$ cat src/rtl/sipo_pkg.sv
// sipo_pkg
//   Shared definitions for the serial-to-parallel stream block and its
//   holding register: bit-order enum, counter-width helper and the
//   parity reduction used when the parity option is built in.
package sipo_pkg;

  // Widest word the parity helper reduces; narrower words are zero-extended,
  // which leaves the XOR reduction unchanged.
  localparam int PAR_MAX_W = 1024;

  typedef enum logic {
    LSB_FIRST   = 1'b0,
    MSB_FIRST_E = 1'b1
  } bit_order_e;

  // Bit counter must hold 0..w so the parity build can count the extra bit.
  function automatic int cnt_width(input int w);
    return $clog2(w + 1);
  endfunction

  function automatic logic even_parity(input logic [PAR_MAX_W-1:0] v);
    return ^v;
  endfunction

endpackage

$ cat src/rtl/sipo_hold_reg.sv
// sipo_hold_reg
//   One-entry valid/ready output register. A load sets valid and captures
//   data; a consumer handshake clears valid. Load and accept on the same
//   edge keep valid high with the new data (no bubble).
//   The producer must not load while valid_o && !ready_i.
// Ports:
//   clk, reset  clock, asynchronous active-high reset
//   load_i      capture data_i this edge
//   data_i      word to capture
//   ready_i     consumer accepts data_o
//   valid_o     data_o holds a word
//   data_o      held word (stable while valid_o && !ready_i)
module sipo_hold_reg #(
  parameter int W = 9
) (
  input  logic         clk,
  input  logic         reset,
  input  logic         load_i,
  input  logic [W-1:0] data_i,
  input  logic         ready_i,
  output logic         valid_o,
  output logic [W-1:0] data_o
);

  logic         valid_q, valid_d;
  logic [W-1:0] data_q, data_d;

  always_comb begin
    valid_d = valid_q;
    data_d  = data_q;
    if (load_i) begin
      valid_d = 1'b1;
      data_d  = data_i;
    end else if (valid_q && ready_i) begin
      valid_d = 1'b0;
    end
  end

  always_ff @(posedge clk or posedge reset) begin
    if (reset) begin
      valid_q <= 1'b0;
      data_q  <= '0;
    end else begin
      valid_q <= valid_d;
      data_q  <= data_d;
    end
  end

  assign valid_o = valid_q;
  assign data_o  = data_q;

endmodule

$ cat src/rtl/serial_to_parallel_stream.sv
// serial_to_parallel_stream
//   Bit-serial to word-parallel converter with valid/ready on both sides.
//   A new word may assemble in the shift register while the previous one
//   waits in the holding register; only the completing bit stalls.
//   Build option: define SIPO_PARITY_EN to consume one even-parity bit
//   after each word and report parity_err with the held word.
// Ports:
//   clk, reset                 clock, asynchronous active-high reset
//   serial_in/valid/ready      serial input handshake
//   flush                      discard the partially assembled word
//   par_data/valid/ready       parallel output handshake
//   bit_count                  bits currently assembled
//   parity_err                 parity mismatch of held word (0 without option)
module serial_to_parallel_stream
  import sipo_pkg::*;
#(
  parameter int DATA_WIDTH = 8,
  parameter bit MSB_FIRST  = 1'b0
) (
  input  logic                             clk,
  input  logic                             reset,
  input  logic                             serial_in,
  input  logic                             serial_valid,
  output logic                             serial_ready,
  input  logic                             flush,
  output logic [DATA_WIDTH-1:0]            par_data,
  output logic                             par_valid,
  input  logic                             par_ready,
  output logic [cnt_width(DATA_WIDTH)-1:0] bit_count,
  output logic                             parity_err
);

  localparam int         CW    = cnt_width(DATA_WIDTH);
  localparam bit_order_e ORDER = bit_order_e'(MSB_FIRST);
`ifdef SIPO_PARITY_EN
  localparam int LAST = DATA_WIDTH;
`else
  localparam int LAST = DATA_WIDTH - 1;
`endif
  localparam logic [CW-1:0] LAST_CNT = CW'(LAST);

  logic [DATA_WIDTH-1:0] shift_q, shift_d, shifted;
  logic [CW-1:0]         cnt_q, cnt_d;
  logic                  accept, complete;
  logic [DATA_WIDTH:0]   load_word, hold_data;

  // Empty / filling / held / filling+held are implied by cnt_q and par_valid.
  assign serial_ready = !(cnt_q == LAST_CNT && par_valid && !par_ready);
  assign accept       = serial_valid && serial_ready;
  assign complete     = accept && !flush && (cnt_q == LAST_CNT);

  always_comb begin
    if (ORDER == MSB_FIRST_E) shifted = {shift_q[DATA_WIDTH-2:0], serial_in};
    else                      shifted = {serial_in, shift_q[DATA_WIDTH-1:1]};
  end

  always_comb begin
    shift_d = shift_q;
    cnt_d   = cnt_q;
    if (flush) begin
      shift_d = '0;
      cnt_d   = '0;
    end else if (accept) begin
      cnt_d = complete ? '0 : cnt_q + 1'b1;
`ifdef SIPO_PARITY_EN
      // The parity bit is checked, never shifted into the data word.
      if (cnt_q != LAST_CNT) shift_d = shifted;
`else
      shift_d = shifted;
`endif
    end
  end

`ifdef SIPO_PARITY_EN
  assign load_word = {even_parity(PAR_MAX_W'(shift_q)) ^ serial_in, shift_q};
`else
  assign load_word = {1'b0, shifted};
`endif

  always_ff @(posedge clk or posedge reset) begin
    if (reset) begin
      shift_q <= '0;
      cnt_q   <= '0;
    end else begin
      shift_q <= shift_d;
      cnt_q   <= cnt_d;
    end
  end

  sipo_hold_reg #(.W(DATA_WIDTH + 1)) u_hold (
    .clk     (clk),
    .reset   (reset),
    .load_i  (complete),
    .data_i  (load_word),
    .ready_i (par_ready),
    .valid_o (par_valid),
    .data_o  (hold_data)
  );

  assign par_data   = hold_data[DATA_WIDTH-1:0];
  assign parity_err = hold_data[DATA_WIDTH];
  assign bit_count  = cnt_q;

endmodule

$ cat config.mk
export PLATFORM = ihp-sg13g2
export DESIGN_NAME = serial_to_parallel_stream
export DESIGN_NICKNAME = d
export VERILOG_FILES = /design/src/rtl/sipo_pkg.sv /design/src/rtl/sipo_hold_reg.sv /design/src/rtl/serial_to_parallel_stream.sv
export SDC_FILE = /design/constraint.sdc
export NUM_CORES = 1
export LEC_CHECK = 0
export BUFFER_PORTS_ARGS = -buffer_cell sg13g2_buf_2
export CORE_AREA = 22 22 85 88
export CTS_CLUSTER_DIAMETER = 60
export DETAILED_ROUTE_END_ITERATION = 6
export DIE_AREA = 0 0 107 110
export PLACE_DENSITY = 0.67
export REMOVE_ABC_BUFFERS = 1
export SYNTH_ARGS = -nofsm -noshare
export SYNTH_HDL_FRONTEND = slang
export SYNTH_HIERARCHICAL = 1
export SYNTH_SLANG_ARGS = --single-unit
$ cat constraint.sdc
create_clock -name clk -period 1.3 [get_ports clk]
set_input_delay 0.13 -clock clk [delete_from_list [all_inputs] [get_ports clk]]
set_output_delay 0.13 -clock clk [all_outputs]
set_load 0.005 [all_outputs]
$ cat ihp-sg13g2_excerpts/config.mk
# Excerpt of ihp-sg13g2/config.mk
# The design's config.mk overrides what is set with ?=.
export DONT_USE_CELLS += \
sg13g2_lgcp_1 \
sg13g2_sighold \
sg13g2_slgcp_1 \
sg13g2_dfrbp_2
export IO_PLACER_V ?= Metal2
export IO_PLACER_H ?= Metal3
export MIN_ROUTING_LAYER    ?= Metal2
export MAX_ROUTING_LAYER    ?= Metal5
$ cat ihp-sg13g2_excerpts/tech.lef
# Excerpt of ihp-sg13g2/lef/sg13g2_tech.lef
LAYER Metal1
  TYPE ROUTING ;
  DIRECTION HORIZONTAL ;
  PITCH 0.42 ;
  WIDTH 0.16 ;
END Metal1
LAYER Metal2
  TYPE ROUTING ;
  DIRECTION VERTICAL ;
  PITCH 0.48 ;
  WIDTH 0.20 ;
END Metal2
LAYER Metal3
  TYPE ROUTING ;
  DIRECTION HORIZONTAL ;
  PITCH 0.42 ;
  WIDTH 0.20 ;
END Metal3
LAYER Metal4
  TYPE ROUTING ;
  DIRECTION VERTICAL ;
  PITCH 0.48 ;
  WIDTH 0.20 ;
END Metal4
LAYER Metal5
  TYPE ROUTING ;
  DIRECTION HORIZONTAL ;
  PITCH 0.42 ;
  WIDTH 0.20 ;
END Metal5
# Excerpt of ihp-sg13g2/lef/sg13g2_stdcell.lef
SITE CoreSite
  CLASS CORE ;
  SIZE 0.48 BY 3.78 ;
END CoreSite
$ cat ihp-sg13g2_excerpts/setRC.tcl
# Excerpt of ihp-sg13g2/setRC.tcl
# Resistance in kohm and capacitance in pF, per um of wire. Final timing uses extracted values instead.
set_layer_rc -layer Metal2 -resistance 2.53519E-03 -capacitance 1.69121E-04
set_layer_rc -layer Metal3 -resistance 1.54329E-03 -capacitance 1.82832E-04
set_layer_rc -layer Metal4 -resistance 6.31424E-04 -capacitance 1.66454E-04
set_layer_rc -layer Metal5 -resistance 6.84051E-04 -capacitance 8.57431E-05
set_wire_rc -signal -resistance 2.07259E-03 -capacitance 1.73072E-04
set_wire_rc -clock -resistance 2.48603E-03 -capacitance 1.44812E-04
$ cat ihp-sg13g2_excerpts/cells.lib
/* Parts of the Liberty data used for synthesis and timing (excerpt, values as in the source).
   Cells: for some kinds of gate, the type with the most instances after synthesis of run 1. It also
   covers part of the worst setup path after synthesis of run 1. Some of that path's arcs have their
   delay table, with only the index points near the path's slews and loads. Where several tables fit
   an arc's edges, the slowest sets its delay; tables that set no delay on this path are left out.
   The other tables are samples, cut to their first index points. Other cells, attributes and tables
   are omitted. */
/* ihp-sg13g2/lib/sg13g2_stdcell_typ_1p20V_25C.lib */
library (sg13g2_stdcell_typ_1p20V_25C) {
  delay_model : table_lookup;
  capacitive_load_unit (1,pf);
  leakage_power_unit : "1pW";
  time_unit : "1ns";
  voltage_unit : "1V";
  nom_temperature : 25;
  nom_voltage : 1.2;
  operating_conditions (sg13g2_stdcell_typ_1p20V_25C) {
    process : 1;
    temperature : 25;
    voltage : 1.2;
  }
  lu_table_template (TIMING_DELAY_7x7ds1) {
    variable_1 : input_net_transition;
    variable_2 : total_output_net_capacitance;
  }
  power_lut_template (passive_POWER_7x1ds1) {
    variable_1 : input_transition_time;
  }
  cell (sg13g2_a21oi_1) {
    area : 9.072;
    cell_leakage_power : 114.477;
    pin (Y) {
      direction : "output";
      function : "!((A1*A2)+B1)";
      max_capacitance : 0.3;
    }
    pin (A1) {
      direction : "input";
      capacitance : 0.00301392;
    }
    pin (A2) {
      direction : "input";
      capacitance : 0.00304949;
    }
    pin (B1) {
      direction : "input";
      capacitance : 0.00287829;
    }
  }
  cell (sg13g2_buf_16) {
    area : 45.36;
    pin (X) {
      direction : "output";
      function : "A";
      max_capacitance : 4.8;
      timing () {
        related_pin : "A";
        timing_sense : positive_unate;
        timing_type : combinational;
        cell_rise (TIMING_DELAY_7x7ds1) {
          index_1 ("0.3294, 0.6408");
          index_2 ("0.001, 0.3744");
          values ( \
            "0.153532, 0.234971", \
            "0.20233, 0.294003" \
          );
        }
      }
    }
    pin (A) {
      direction : "input";
      capacitance : 0.0170499;
    }
  }
  cell (sg13g2_dfrbpq_1) {
    area : 48.9888;
    cell_leakage_power : 510.516;
    pin (Q) {
      direction : "output";
      function : "IQ";
      max_capacitance : 0.3;
      timing () {
        related_pin : "CLK";
        timing_sense : non_unate;
        timing_type : rising_edge;
        cell_rise (TIMING_DELAY_7x7ds1) {
          index_1 ("0.0186, 0.0966, 0.174");
          index_2 ("0.001, 0.0234, 0.039");
          values ( \
            "0.156312, 0.221556, 0.264872", \
            "0.193883, 0.259702, 0.303134", \
            "0.219552, 0.28525, 0.328671" \
          );
        }
      }
    }
    pin (CLK) {
      direction : "input";
      capacitance : 0.00276968;
      internal_power () {
        rise_power (passive_POWER_7x1ds1) {
          index_1 ("0.0186, 0.0966");
          values ( \
            "0.0110468, 0.0106605" \
          );
        }
      }
    }
    pin (D) {
      direction : "input";
      capacitance : 0.00141962;
    }
    pin (RESET_B) {
      direction : "input";
      capacitance : 0.00508666;
    }
    ff (IQ,IQN) {
      clear : "RESET_B'";
      clocked_on : "CLK";
      next_state : "D";
    }
  }
  cell (sg13g2_inv_1) {
    area : 5.4432;
    cell_leakage_power : 63.0032;
    pin (Y) {
      direction : "output";
      function : "!(A)";
      max_capacitance : 0.3;
    }
    pin (A) {
      direction : "input";
      capacitance : 0.00286745;
    }
  }
  cell (sg13g2_mux2_1) {
    area : 18.144;
    cell_leakage_power : 246.339;
    pin (X) {
      direction : "output";
      function : "(!S*A0)+(S*A1)";
      max_capacitance : 0.3;
      timing () {
        related_pin : "S";
        timing_sense : negative_unate;
        timing_type : combinational;
        when : "(A0 * !A1)";
        cell_fall (TIMING_DELAY_7x7ds1) {
          index_1 ("0.0186, 0.0966");
          index_2 ("0.001, 0.0234");
          values ( \
            "0.138607, 0.204684", \
            "0.171992, 0.237997" \
          );
        }
      }
    }
    pin (A0) {
      direction : "input";
      capacitance : 0.00278055;
    }
    pin (A1) {
      direction : "input";
      capacitance : 0.00288461;
    }
    pin (S) {
      direction : "input";
      capacitance : 0.00505031;
    }
  }
  cell (sg13g2_nand4_1) {
    area : 10.8864;
    pin (Y) {
      direction : "output";
      function : "!(A*B*C*D)";
      max_capacitance : 0.3;
      timing () {
        related_pin : "B";
        timing_sense : negative_unate;
        timing_type : combinational;
        cell_fall (TIMING_DELAY_7x7ds1) {
          index_1 ("0.0966, 0.174");
          index_2 ("0.001, 0.0234");
          values ( \
            "0.0971045, 0.281225", \
            "0.115536, 0.311595" \
          );
        }
      }
    }
    pin (A) {
      direction : "input";
      capacitance : 0.00287103;
    }
    pin (B) {
      direction : "input";
      capacitance : 0.00301034;
    }
    pin (C) {
      direction : "input";
      capacitance : 0.00302907;
    }
    pin (D) {
      direction : "input";
      capacitance : 0.00299934;
    }
  }
  cell (sg13g2_nor2b_1) {
    area : 9.072;
    cell_leakage_power : 130.258;
    pin (Y) {
      direction : "output";
      function : "!(A+!B_N)";
      max_capacitance : 0.3;
    }
    pin (A) {
      direction : "input";
      capacitance : 0.00292348;
    }
    pin (B_N) {
      direction : "input";
      capacitance : 0.00226593;
    }
  }
  cell (sg13g2_nor4_1) {
    area : 10.8864;
    pin (Y) {
      direction : "output";
      function : "!(A+B+C+D)";
      max_capacitance : 0.3;
      timing () {
        related_pin : "D";
        timing_sense : negative_unate;
        timing_type : combinational;
        cell_rise (TIMING_DELAY_7x7ds1) {
          index_1 ("0.0966, 0.174");
          index_2 ("0.001, 0.0234, 0.039");
          values ( \
            "0.0957404, 0.36616, 0.550425", \
            "0.114737, 0.393262, 0.577371" \
          );
        }
      }
    }
    pin (A) {
      direction : "input";
      capacitance : 0.00298675;
    }
    pin (B) {
      direction : "input";
      capacitance : 0.003003;
    }
    pin (C) {
      direction : "input";
      capacitance : 0.00297233;
    }
    pin (D) {
      direction : "input";
      capacitance : 0.00283259;
    }
  }
}
Word level (Yosys, flattened, before mapping)

Index checks and enable logic that the tools add are counted.

Flip-flop bits (word level): 21
Input bits: 6
Output and inout port bits: 15

$add $sub $neg: 1
Equality and inequality tests: 1
Mux-type cells: 7
Reduce and logical (&&, ||, !) cells: 11

Operators with widths:

| kind                                                                   | count |
|---|---|
| 8-bit two-way mux                                                      | 2 |
| 4-bit two-way mux                                                      | 3 |
| 1-bit logical AND                                                      | 6 |
| 4-bit by 1-bit adder with 4-bit output (second input constant)         | 1 |
| 4-bit by 3-bit equality test with 1-bit output (second input constant) | 1 |
| 2-bit nonzero test                                                     | 2 |
| 1-bit logical NOT                                                      | 3 |
| 1-bit two-way mux                                                      | 2 |

Longest topological paths before layout

Gate-level depths: netlist of run 1.

Depth after elaboration: 10
Mapped depth: 5
Gate-level depth less buffers: 4

Cells and area by module

The synthesis of run 1 kept the hierarchy.

By module, submodules not included:

| module                    | times used | cells each | area an instance (µm²) | sequential area each (µm²) |
|---|---|---|---|---|
| serial_to_parallel_stream | 1          | 52         | 979.8                  | 538.9 |
| sipo_hold_reg             | 1          | 23         | 722.1                  | 489.9 |

Worst setup path before layout of run 1

OpenSTA, ideal clock, no wires.

Kind: flip-flop to flip-flop
From: reg cnt_q[0], in the netlist bit_count[0]
To: reg u_hold.data_q[0], in the netlist u_hold/data_o[0]
Setup time: 0.122 ns
Data arrival time: 0.990 ns
Required time: 1.178 ns
Setup slack: 0.188 ns
Cell stages (with the launch flop): 5
Path buffers: 1
Period minus slack after synthesis: 1.112 ns
Cells stage by stage: dfrbpq_1 > nand4_1 > nor4_1 > buf_16 > mux2_1

Cells in the longest elaborated chain, start to end: 7

Ends and longest elaborated chain:

| element                                          | RTL line                                                         | text |
|---|---|---|
| start: declaration                               | serial_to_parallel_stream.sv:43                                  | `logic [CW-1:0] cnt_q, cnt_d;` |
| start signal: assignment                         | serial_to_parallel_stream.sv:86                                  | `cnt_q <= cnt_d;` |
| 4-bit by 3-bit equality test with 1-bit output * | serial_to_parallel_stream.sv:48, serial_to_parallel_stream.sv:50 |  |
| 1-bit logical AND (2 in a row)                   | serial_to_parallel_stream.sv:48                                  | `assign serial_ready = !(cnt_q == LAST_CNT && par_valid && !par_ready);` |
| 1-bit logical NOT                                | serial_to_parallel_stream.sv:48                                  |  |
| 1-bit logical AND                                | serial_to_parallel_stream.sv:49                                  | `assign accept = serial_valid && serial_ready;` |
| 1-bit logical AND                                | serial_to_parallel_stream.sv:50                                  | `assign complete = accept && !flush && (cnt_q == LAST_CNT);` |
| 1-bit logical AND *                              | serial_to_parallel_stream.sv:50                                  |  |
| via complete                                     | serial_to_parallel_stream.sv:44                                  | `logic accept, complete;` |
| end signal: assignment                           | sipo_hold_reg.sv:45                                              | `data_q <= data_d;` |
| end: declaration                                 | sipo_hold_reg.sv:26                                              | `logic [W-1:0] data_q, data_d;` |

Mark *: on every way through the listed nets, which the timed path passes. The rest lies on a longest branch.
A chain may end at the register's enable or synchronous reset.

Worst setup path in the final report of run 1

From: reg cnt_q[0], in the netlist bit_count[0]
To: reg u_hold.data_q[5], in the netlist u_hold/data_o[5]

Same word-level chain as after synthesis.

The excerpt's cells in the synthesized netlist of run 1

Cells by type:

| library cell     | count | total area (µm²) |
|---|---|---|
| dfrbpq_1         | 21    | 1028.8 |
| mux2_1           | 16    | 290.3 |
| nor2b_1          | 11    | 99.8 |
| inv_1            | 4     | 21.8 |
| a21oi_1          | 2     | 18.1 |
| buf_16           | 1     | 45.4 |
| nand4_1          | 1     | 10.9 |
| nor4_1           | 1     | 10.9 |
| other types (12) | 18    | 176.0 |
| all cells        | 75    | 1701.9 |

Worst setup path after synthesis of run 1, arc by arc

OpenSTA, ideal clock, no wires.

Kind: flip-flop to flip-flop
Clock arrival at the launching flip-flop: 0.0000 ns

Arc by arc:

| library cell | arc      | transitions  | slew at the input (ns) | fanout | load capacitance (pF) | arc delay (ns) |
|---|---|---|---|---|---|---|
| dfrbpq_1     | CLK to Q | rise to rise | 0.0000                 | 7      | 0.0233                | 0.2121 |
| nand4_1      | B to Y   | rise to fall | 0.1026                 | 3      | 0.0081                | 0.1574 |
| nor4_1       | D to Y   | fall to rise | 0.1324                 | 1      | 0.0173                | 0.3045 |
| buf_16       | A to X   | rise to rise | 0.3488                 | 10     | 0.0486                | 0.1670 |
| mux2_1       | S to X   | rise to fall | 0.0408                 | 1      | 0.0014                | 0.1494 |

Data arrival time: 0.9904 ns
Required time: 1.1783 ns
Setup slack: 0.1879 ns

==> impl_results.md, run 1 <==
- Worst min-delay path startpoint: flush
- Placeable core region: 4040 sq um
- Sequential share of power: 77.1%
- Setup crit end kind: flop
- Endpoint of the worst hold path: bit_count[0]
- # setup viols final: 0
- Count of final max-slew check failures: 0
- Starting utilization of the core area: 42.1%
- Clock tree from TritonCTS: built
- Number of port buffers: 20
- # diodes: 0
- Die height: 110 um
- Post-synth cell types: 20
- Share of post-route cells with drive strength above 1: 25.7%
- Tap Cells: 0
- Power per cell area: 600 nW/um^2
- Headroom to the max-slew limit: 90.2%
- Post-route ant nets: 0
- Number of optimization iterations in the first detailed-route pass: 4
- R2R setup slack: 160 ps
- Wirelength per Cell: 24.2 um
- Per-instance average area after synthesis: 22.7 sq um
- Wire length of the first global-routing pass: 4030 um
- Synth Cell Area: 1700 sq um
- Routed length on Metal3: 962 um
- Setup repair after global routing missed its margin: no
- Final global-route overflow total: 0
- Worst hold path cell count: 2
- Count of cells along the worst register-to-register path: 4
- Total routing usage reported by global routing: 3.39%
- Total number of vias: 580
- Final core utilization: 47.2%
- Rows: 17
- Metal4 wire len: 7 um
- Final worst path period share: 87.8%
- H-tree depth: 2
- Starting DRC count in detailed routing: 31
- Clock buffer count from CTS: 5
- Fmax: 876 MHz
- Static Leakage: 141 nW
- CP Launch Type: flop
- Number of nets in the layout: 110
- Cell area after placement: 1840 sq um
- Via count of the first global-routing pass: 610
- Highest fanout seen on the critical path: 8
- Critical register-to-register path endpoint: u_hold/data_o[5]
- Maximum buffer depth of the clock tree: 2
- Antenna violations before repair: 0
- Combinational power share: 3.6%
- Residual DRC count: 0
- Max-capacitance violation count: 0
- Internal power consumption: 0.980 mW
- Clock Root Buffer: sg13g2_buf_2
- Synth Register Bits: 21
- Hold violation count in the final report: 0
- Main flop type after synthesis: sg13g2_dfrbpq_1
- Result of the run: complete, no violations
- Worst vdd ir: 1980 uV
- Sequential-to-total area share from yosys stat: 60.4%
- Routed wire length: 2540 um
- Classification of the worst-slack hold path: in -> reg
- Clock tree sinks: 21
- Final clock skew: 15.1 ps
- Switching power as a share of total power: 14.4%
- Die Span X: 107 um
- Type of the worst setup path: reg -> reg
- Commonest cells post-synth: sg13g2_dfrbpq_1 (21), sg13g2_mux2_1 (16), sg13g2_nor2b_1 (11), sg13g2_inv_1 (4), sg13g2_nor2_1 (4)
- Arrival time reported for the critical path endpoint: 1220 ps
- Slew @ Worst Pin: 246 ps
- Portion of total power attributed to the clock network: 19.3%
- Top cells by area, synth: sg13g2_dfrbpq_1 (60%), sg13g2_mux2_1 (17%), sg13g2_nor2b_1 (5.9%), sg13g2_buf_16 (2.7%), sg13g2_nor2_1 (1.7%)
- Reg clk slew, reported paths: 70 ps
- Final RePlAce weighted congestion: 0.453
- Growth of design area from synthesis to finish: 12.0%
- Crit path required time: 1380 ps
- Clock insertion delay at the later pin of the skew report: 200 ps
- Routed length on Metal2: 1570 um
- Die Area: 11,800 sq um
- Cell accounting for the most synthesized area: sg13g2_dfrbpq_1
- Start point of the critical path: bit_count[0]
- Sw Pwr: 0.164 mW
- Total number of yosys warnings: 4
- Maximum number of pins on one net before global-route repair: 9
- Max-fanout violation count: 0
- Vias per Instance: 5.52
- Num ports: 21
- Finished Cell Area: 1910 sq um
- Cell count after synthesis: 75
- Most used standard cell by instance count after synthesis: sg13g2_dfrbpq_1
- Minimum clock period: 1140 ps
- Estimated wirelength of the detail-placed design: 2030 um
- Yosys top cell area share: 60.4%
- Launching point of the worst reg2reg path: bit_count[0]
- Post-CTS Hold Fix Bufs: 0
-- flip-flops by register name (all words and copies together), names as in the netlist --
signal,flops
u_hold/data_o,9
shift_q,7
bit_count,4
u_hold/valid_o,1
-- metrics by stage --
step	setup TNS [ps]	std cells	worst slack [ps]	hold slack, ps	power (mW)
CTS	0	105	101	73.5	1.15
global placement	0	97	181	303	0.940
floorplan	-1510	72	-161	189	0.920
finish	0	105	158	80.5	1.14
global route	0	105	4.17	69.9	1.18
detailed placement	0	97	137	302	0.941
-- worst max path at each step --
stage                                  end  slack [ps]  depth (start not counted)
after floorplan           u_hold/data_o[0]        -160                          3
after global placement    u_hold/data_o[2]         180                          4
after detailed placement  u_hold/data_o[2]         140                          4
after CTS                 u_hold/data_o[5]         100                          4
after global routing      u_hold/data_o[0]           4                          4
final                     u_hold/data_o[5]         160                          4
-- repair_timing --
action | in CTS | in global routing
setup buffers | 0 | 0
endpoints found under the setup margin | 0 | 8
gates resized for setup | 0 | 1
-- cell type report --
class,count,area (sq um)
flip-flops and latches,21,1030
clock inverters,3,16.3
tie cells,1,7.26
fillers,243,2130
clock buffers,5,45.4
multi-input cells,46,568
repair buffers,25,220
inverters,4,21.8
-- layout by cell type, fill, tap and decap left out --
cell type,synthesis,layout
sg13g2_a21o_1,1,1
sg13g2_a21oi_1,2,2
sg13g2_and2_1,1,1
sg13g2_buf_1,1,4
sg13g2_buf_2,0,26
sg13g2_dfrbpq_1,21,21
sg13g2_inv_1,4,7
sg13g2_mux2_1,16,16
sg13g2_nand2_1,1,1
sg13g2_nand2b_1,2,2
sg13g2_nand3_1,2,2
sg13g2_nand4_1,1,1
sg13g2_nor2_1,4,4
sg13g2_nor2b_1,11,11
sg13g2_nor3_1,2,2
sg13g2_nor3_2,1,1
sg13g2_nor4_1,1,1
sg13g2_or2_1,1,1
sg13g2_tielo,1,1
-- logic make-up (layout without fill, tap and decap cells) --
| group | after synthesis | after routing | share of synthesized area [%] |
|---|---|---|---|
| flops | 21 | 21 | 60.4 |
| simple gates | 27 | 27 | 14.5 |
| buf+inv | 7 | 37 | 5.76 |
| compound gates | 3 | 3 | 1.81 |
| mux | 16 | 16 | 17.1 |
| other cells | 1 | 1 | 0.426 |
-- power groups by stage --
| stage | clock network [mW] | logic (mW) | registers (mW) |
|---|---|---|---|
| 2_1_floorplan | 0 | 0.0225 | 0.897 |
| 3_3_place_gp | 0 | 0.0417 | 0.898 |
| 3_5_place_dp | 0 | 0.0423 | 0.898 |
| 4_1_cts | 0.229 | 0.0425 | 0.881 |
| 5_1_grt | 0.252 | 0.0465 | 0.881 |
| 6_report | 0.221 | 0.0416 | 0.882 |
-- routing by layer --
| metal | global-route usage, % | vias up | share of wire [%] |
|---|---|---|---|
| Metal2 | 9.52 | 253 | 62 |
| Metal3 | 4.59 | 4 | 38 |
| Metal1 | - | 323 | - |
| Metal5 | 0 | - | 0 |
| Metal4 | 0 | 0 | 0.28 |
-- worst max-delay path, cell delays in order, from the launching register on --
cell	delay, ps
sg13g2_dfrbpq_1	260
sg13g2_nand4_1	190
sg13g2_nor4_1	190
sg13g2_buf_2	200
sg13g2_mux2_1	180
Power figures use the tool's default switching activity.
==> run 2: changes to the inputs <==
--- a/config.mk
+++ b/config.mk
@@ -10,6 +10,7 @@
 export CTS_CLUSTER_DIAMETER = 60
 export DETAILED_ROUTE_END_ITERATION = 6
 export DIE_AREA = 0 0 107 110
+export GPL_TIMING_DRIVEN = 0
 export PLACE_DENSITY = 0.67
 export REMOVE_ABC_BUFFERS = 1
 export SYNTH_ARGS = -nofsm -noshare
==> impl_results.md, run 2 (synthesized netlist as in run 1, its figures left out) <==
- Result of the run: complete, no violations
- Non-filler instance count after layout: 106
- Number of optimization iterations in the first detailed-route pass: 4
- Worst vdd ir: 3570 uV
- Count of final max-slew check failures: 0
- Share of post-route cells with drive strength above 1: 26.4%
- Placeable core region: 4040 sq um
- Clock Root Buffer: sg13g2_buf_2
- Die Span X: 107 um
- Final clock skew: 2.59 ps
- Clock buffer count from CTS: 5
- Start point of the critical path: bit_count[0]
- Crit path required time: 1380 ps
- Total placed cells including tap cells: 97
- Sw Pwr: 0.165 mW
- Clock tree from TritonCTS: built
- Worst min-delay path startpoint: serial_in
- Highest-count cells in the layout ignoring fill and taps: sg13g2_buf_2 (26), sg13g2_dfrbpq_1 (21), sg13g2_mux2_1 (16)
- Combinational power share: 3.8%
- Metal4 wire len: 18 um
- Final worst path period share: 87.3%
- Final RePlAce weighted congestion: 0.453
- Headroom to the max-slew limit: 90.1%
- Portion of total power attributed to the clock network: 19.1%
- Via count of the first global-routing pass: 640
- Classification of the worst-slack hold path: in -> reg
- Rows: 17
- Reg clk slew, reported paths: 60 ps
- Count of cells along the worst register-to-register path: 4
- Type of the worst setup path: reg -> reg
- Routed wire length: 2580 um
- Residual DRC count: 0
- Worst hold slack after final layout: 133 ps
- Starting utilization of the core area: 42.1%
- Estimated wirelength of the detail-placed design: 2070 um
- Num ports: 21
- Hold violation count in the final report: 0
- Wirelength per Cell: 24.3 um
- Maximum buffer depth of the clock tree: 2
- Die height: 110 um
- Launching point of the worst reg2reg path: bit_count[0]
- Total number of vias: 598
- # setup viols final: 0
- Slew @ Worst Pin: 249 ps
- Number of flip-flops in the largest register: 9
- Highest fanout seen on the critical path: 8
- Growth of design area from synthesis to finish: 13.1%
- Number of port buffers: 20
- H-tree depth: 2
- Switching power as a share of total power: 14.4%
- Number of filler cells placed in the layout: 232
- Clock tree sinks: 21
- Vias per Instance: 5.64
- Power per cell area: 595 nW/um^2
- Total routing usage reported by global routing: 3.26%
- Minimum clock period: 1130 ps
- Setup crit end kind: flop
- Highest layer used for signal routing: Metal4
- Arrival time reported for the critical path endpoint: 1210 ps
- Most common cell after layout, fill and taps aside: sg13g2_buf_2
- Die Area: 11,800 sq um
- Maximum cell stage delay along the critical path: 270 ps
- Internal power consumption: 0.980 mW
- Wire length of the first global-routing pass: 4070 um
- Final global-route overflow total: 0
- CP Launch Type: flop
- Slowest-stage cell, CP: sg13g2_dfrbpq_1
- Sequential share of power: 77.1%
- CP Cell Sequence: nand4_1, nor4_2, buf_2, mux2_1
- Fmax: 881 MHz
- # diodes: 0
- Worst hold path cell count: 2
- Maximum number of pins on one net before global-route repair: 9
- Number of nets in the layout: 111
- Routed length on Metal3: 993 um
- Antenna violations before repair: 0
- Post-route ant nets: 0
- Static Leakage: 142 nW
- Routed length on Metal2: 1570 um
- Max-capacitance violation count: 0
- Max-fanout violation count: 0
- Setup repair after global routing missed its margin: no
- Clock insertion delay at the later pin of the skew report: 190 ps
- Starting DRC count in detailed routing: 31
- Tap Cells: 0
## run 2: cell types whose count changed in the layout (fill, tap and decap cells not counted), sizes merged
cell  change
buf       +1
## run 2: critical path, delay by kind of cell (launching register included)
family / cells / cell delay (ps)
buffers and inverters: 1 / 180
flip-flops: 1 / 270
multiplexers: 1 / 180
AND/OR/NAND/NOR: 2 / 390
## run 2: power by group through the flow
| stage | registers, mW | logic (mW) | clock network (mW) |
|---|---|---|---|
| global route | 0.882 | 0.0476 | 0.248 |
| global placement | 0.898 | 0.0393 | 0 |
| floorplan | 0.897 | 0.0225 | 0 |
| finish | 0.883 | 0.0433 | 0.219 |
| CTS | 0.882 | 0.0438 | 0.227 |
| detailed placement | 0.899 | 0.0434 | 0 |
## run 2: timing repair
| action | CTS | global route |
|---|---|---|
| setup buffers | 0 | 1 |
| gates resized for setup | 1 | 1 |
| hold buffers | 0 | 0 |
| endpoints found under the setup margin | 8 | 7 |
| pin swaps | 0 | 1 |
## run 2: final cells by class
cell class / instances / area, sq um / area share (%)
clock inverter: 3 / 16.3 / 0.848
multi-input combinational: 46 / 579 / 30.1
tie: 1 / 7.26 / 0.377
timing repair buffer: 26 / 227 / 11.8
inverter: 4 / 21.8 / 1.13
clock buffer: 5 / 45.4 / 2.36
sequential: 21 / 1030 / 53.4
## run 2: metal layers
metal / up-vias / global-route usage (%)
Metal2: 264 / 9.31
Metal1: 324 / -
Metal4: 0 / 0
Metal5: - / 0
Metal3: 10 / 4.30
## run 2: stage by stage
stage | instance area (sq um) | setup WS, ps | utilization (%) | TNS [ps] | total power [mW]
6_report | 1930 | 165 | 47.6 | 0 | 1.15
5_1_grt | 1930 | 64.9 | 47.6 | 0 | 1.18
4_1_cts | 1920 | 6.31 | 47.4 | 0 | 1.15
3_5_place_dp | 1840 | -88.8 | 45.6 | -591 | 0.942
3_3_place_gp | 1810 | -420 | 44.7 | -4080 | 0.938
2_1_floorplan | 1630 | -161 | - | -1510 | 0.920
## run 2: final timing paths
kind,slack (ps),end
worst min-delay path,130,u_hold/data_o[7]
max in group asynchronous,790,shift_q[2]
worst max-delay path,170,u_hold/data_o[8]
worst min register to register,320,u_hold/data_o[1]
min in group asynchronous,180,u_hold/data_o[7]
worst max register to register,170,u_hold/data_o[8]
==> run 3: changes to the inputs <==
--- a/config.mk
+++ b/config.mk
@@ -7,11 +7,11 @@
 export LEC_CHECK = 0
 export BUFFER_PORTS_ARGS = -buffer_cell sg13g2_buf_2
 export CORE_AREA = 22 22 85 88
-export CTS_CLUSTER_DIAMETER = 60
+export CTS_CLUSTER_DIAMETER = 200
 export DETAILED_ROUTE_END_ITERATION = 6
 export DIE_AREA = 0 0 107 110
 export GPL_TIMING_DRIVEN = 0
-export PLACE_DENSITY = 0.67
+export PLACE_DENSITY = 0.78
 export REMOVE_ABC_BUFFERS = 1
 export SYNTH_ARGS = -nofsm -noshare
 export SYNTH_HDL_FRONTEND = slang
==> impl_results.md, run 3 (synthesized netlist as in run 1, its figures left out) <==
- Die height: 110 um
- Vias per Instance: 5.51
- # setup viols final: 0
- Count of buffer and inverter cells on the critical path: 1
- Wirelength per Cell: 26.1 um
- Post-CTS Hold Fix Bufs: 0
- Top cell family by delay on the critical path: simple AND/OR/NAND/NOR gates
- Internal power consumption: 0.980 mW
- Starting DRC count in detailed routing: 58
- Placeable core region: 4040 sq um
- Maximum number of pins on one net before global-route repair: 9
- Total number of vias: 590
- Slowest-stage cell, CP: sg13g2_dfrbpq_1
- Classification of the worst-slack hold path: in -> reg
- Number of optimization iterations in the first detailed-route pass: 4
- Number of nets in the layout: 112
- Type of the worst setup path: reg -> reg
- Switching power as a share of total power: 14.5%
- Slew @ Worst Pin: 250 ps
- Highest fanout seen on the critical path: 8
- Minimum clock period: 1240 ps
- Clock insertion delay at the later pin of the skew report: 190 ps
- Hold violation count in the final report: 0
- Maximum cell stage delay along the critical path: 270 ps
- Reg clk slew, reported paths: 70 ps
- Number of filler cells placed in the layout: 233
- Share of post-route cells with drive strength above 1: 26.2%
- Clock Root Buffer: sg13g2_buf_2
- Sequential share of power: 76.9%
- Power per cell area: 594 nW/um^2
- Tap Cells: 0
- Metal4 wire len: 22 um
- Static Leakage: 140 nW
- Routed length on Metal3: 1120 um
- Final worst path period share: 95.4%
- Growth of design area from synthesis to finish: 13.5%
- Total routing usage reported by global routing: 3.50%
- Clock tree from TritonCTS: built
- Arrival time reported for the critical path endpoint: 1320 ps
- Result of the run: complete, no violations
- Max-fanout violation count: 0
- Combinational power share: 3.8%
- Routed wire length: 2790 um
- Worst vdd ir: 2480 uV
- Final RePlAce weighted congestion: 0.484
- Estimated wirelength of the detail-placed design: 2120 um
- Clock buffer count from CTS: 5
- Aggregate negative setup slack: 0 ps
- Residual DRC count: 0
- Final clock skew: 7.37 ps
- Sw Pwr: 0.167 mW
- Num ports: 21
- CP Launch Type: flop
- Crit path required time: 1380 ps
- Combined area of the multi-input logic cells: 579 sq um
- Total placed cells including tap cells: 97
- Die Area: 11,800 sq um
- Most common cell after layout, fill and taps aside: sg13g2_buf_2
- CP Cell Sequence: nand4_1, nor4_2, buf_2, mux2_1
- Number of flip-flops in the largest register: 9
- Routed length on Metal2: 1650 um
- Starting utilization of the core area: 42.1%
- Number of port buffers: 20
- Antenna violations before repair: 0
- Setup crit end kind: flop
- # diodes: 0
- Headroom to the max-slew limit: 90.0%
- Via count of the first global-routing pass: 651
- Wire length of the first global-routing pass: 4230 um
- Fmax: 806 MHz
- Post-route ant nets: 0
- Final global-route overflow total: 0
- Count of final max-slew check failures: 0
- Portion of total power attributed to the clock network: 19.2%
- Max-capacitance violation count: 0
- Maximum buffer depth of the clock tree: 2
- FF/Latch Area: 1030 sq um
- Die Span X: 107 um
- Highest-count cells in the layout ignoring fill and taps: sg13g2_buf_2 (26), sg13g2_dfrbpq_1 (21), sg13g2_mux2_1 (16)
- H-tree depth: 2
- Rows: 17
- Non-filler instance count after layout: 107
- Clock tree sinks: 21
[run 3: cell count changes in the layout (fill, tap and decap cells not counted), sizes merged]
cell | previous run | this run
buf | 31 | 32
[run 3: worst paths after layout]
path                                   from               end  slack [ps]  cells past startpoint
max                            bit_count[0]  u_hold/data_o[4]          60                      4
min                               serial_in  u_hold/data_o[7]         130                      2
max reg2reg                    bit_count[0]  u_hold/data_o[4]          60                      4
min reg2reg                u_hold/data_o[1]  u_hold/data_o[1]         320                      1
max in group asynchronous             reset        shift_q[2]         770                      3
min in group asynchronous             reset  u_hold/data_o[5]         210                      2
[run 3: metrics by stage]
stage | hold WS [ps] | instance area, sq um | power [mW] | utilization, % | setup WS, ps
4_1_cts | 128 | 1920 | 1.16 | 47.5 | 39.1
6_report | 135 | 1930 | 1.15 | 47.8 | 59.9
3_3_place_gp | 306 | 1810 | 0.937 | 44.7 | -501
2_1_floorplan | 189 | 1630 | 0.920 | - | -161
3_5_place_dp | 310 | 1840 | 0.943 | 45.6 | -145
5_1_grt | 109 | 1930 | 1.18 | 47.8 | -17.1
[run 3: worst reg2reg max path: cells and delay by family, from the launching register on]
| kind | cells | stage delay (ps) |
|---|---|---|
| simple gates | 2 | 470 |
| flops | 1 | 270 |
| buf+inv | 1 | 210 |
| mux | 1 | 190 |
[run 3: repair_timing]
| action | 4_1_cts | 5_1_grt |
|---|---|---|
| setup endpoints to repair | 8 | 7 |
| setup buffers | 0 | 2 |
| resized for setup | 2 | 0 |
| pin swaps | 0 | 1 |
[run 3: cell type report]
cell class | instances | area share (%)
sequential | 21 | 53.2
multi-input combinational | 46 | 30.0
clock buffer | 5 | 2.35
inverter | 4 | 1.13
timing repair buffer | 27 | 12.1
clock inverter | 3 | 0.845
tie | 1 | 0.376
[run 3: power by group through the flow]
stage                     Combinational [mW]  Sequential [mW]  Clock (mW)
after floorplan                       0.0225            0.897           0
after global placement                0.0393            0.898           0
after detailed placement              0.0439            0.899           0
after CTS                             0.0445            0.882       0.229
after global routing                  0.0481            0.881       0.252
final                                 0.0438            0.882       0.221
[run 3: layer usage]
| layer | up-vias | share of wire, % | GRT usage, % |
|---|---|---|---|
| Metal1 | 328 | - | - |
| Metal2 | 254 | 59 | 9.19 |
| Metal3 | 8 | 40 | 5.22 |
| Metal4 | 0 | 0.79 | 0 |
| Metal5 | - | 0 | 0 |
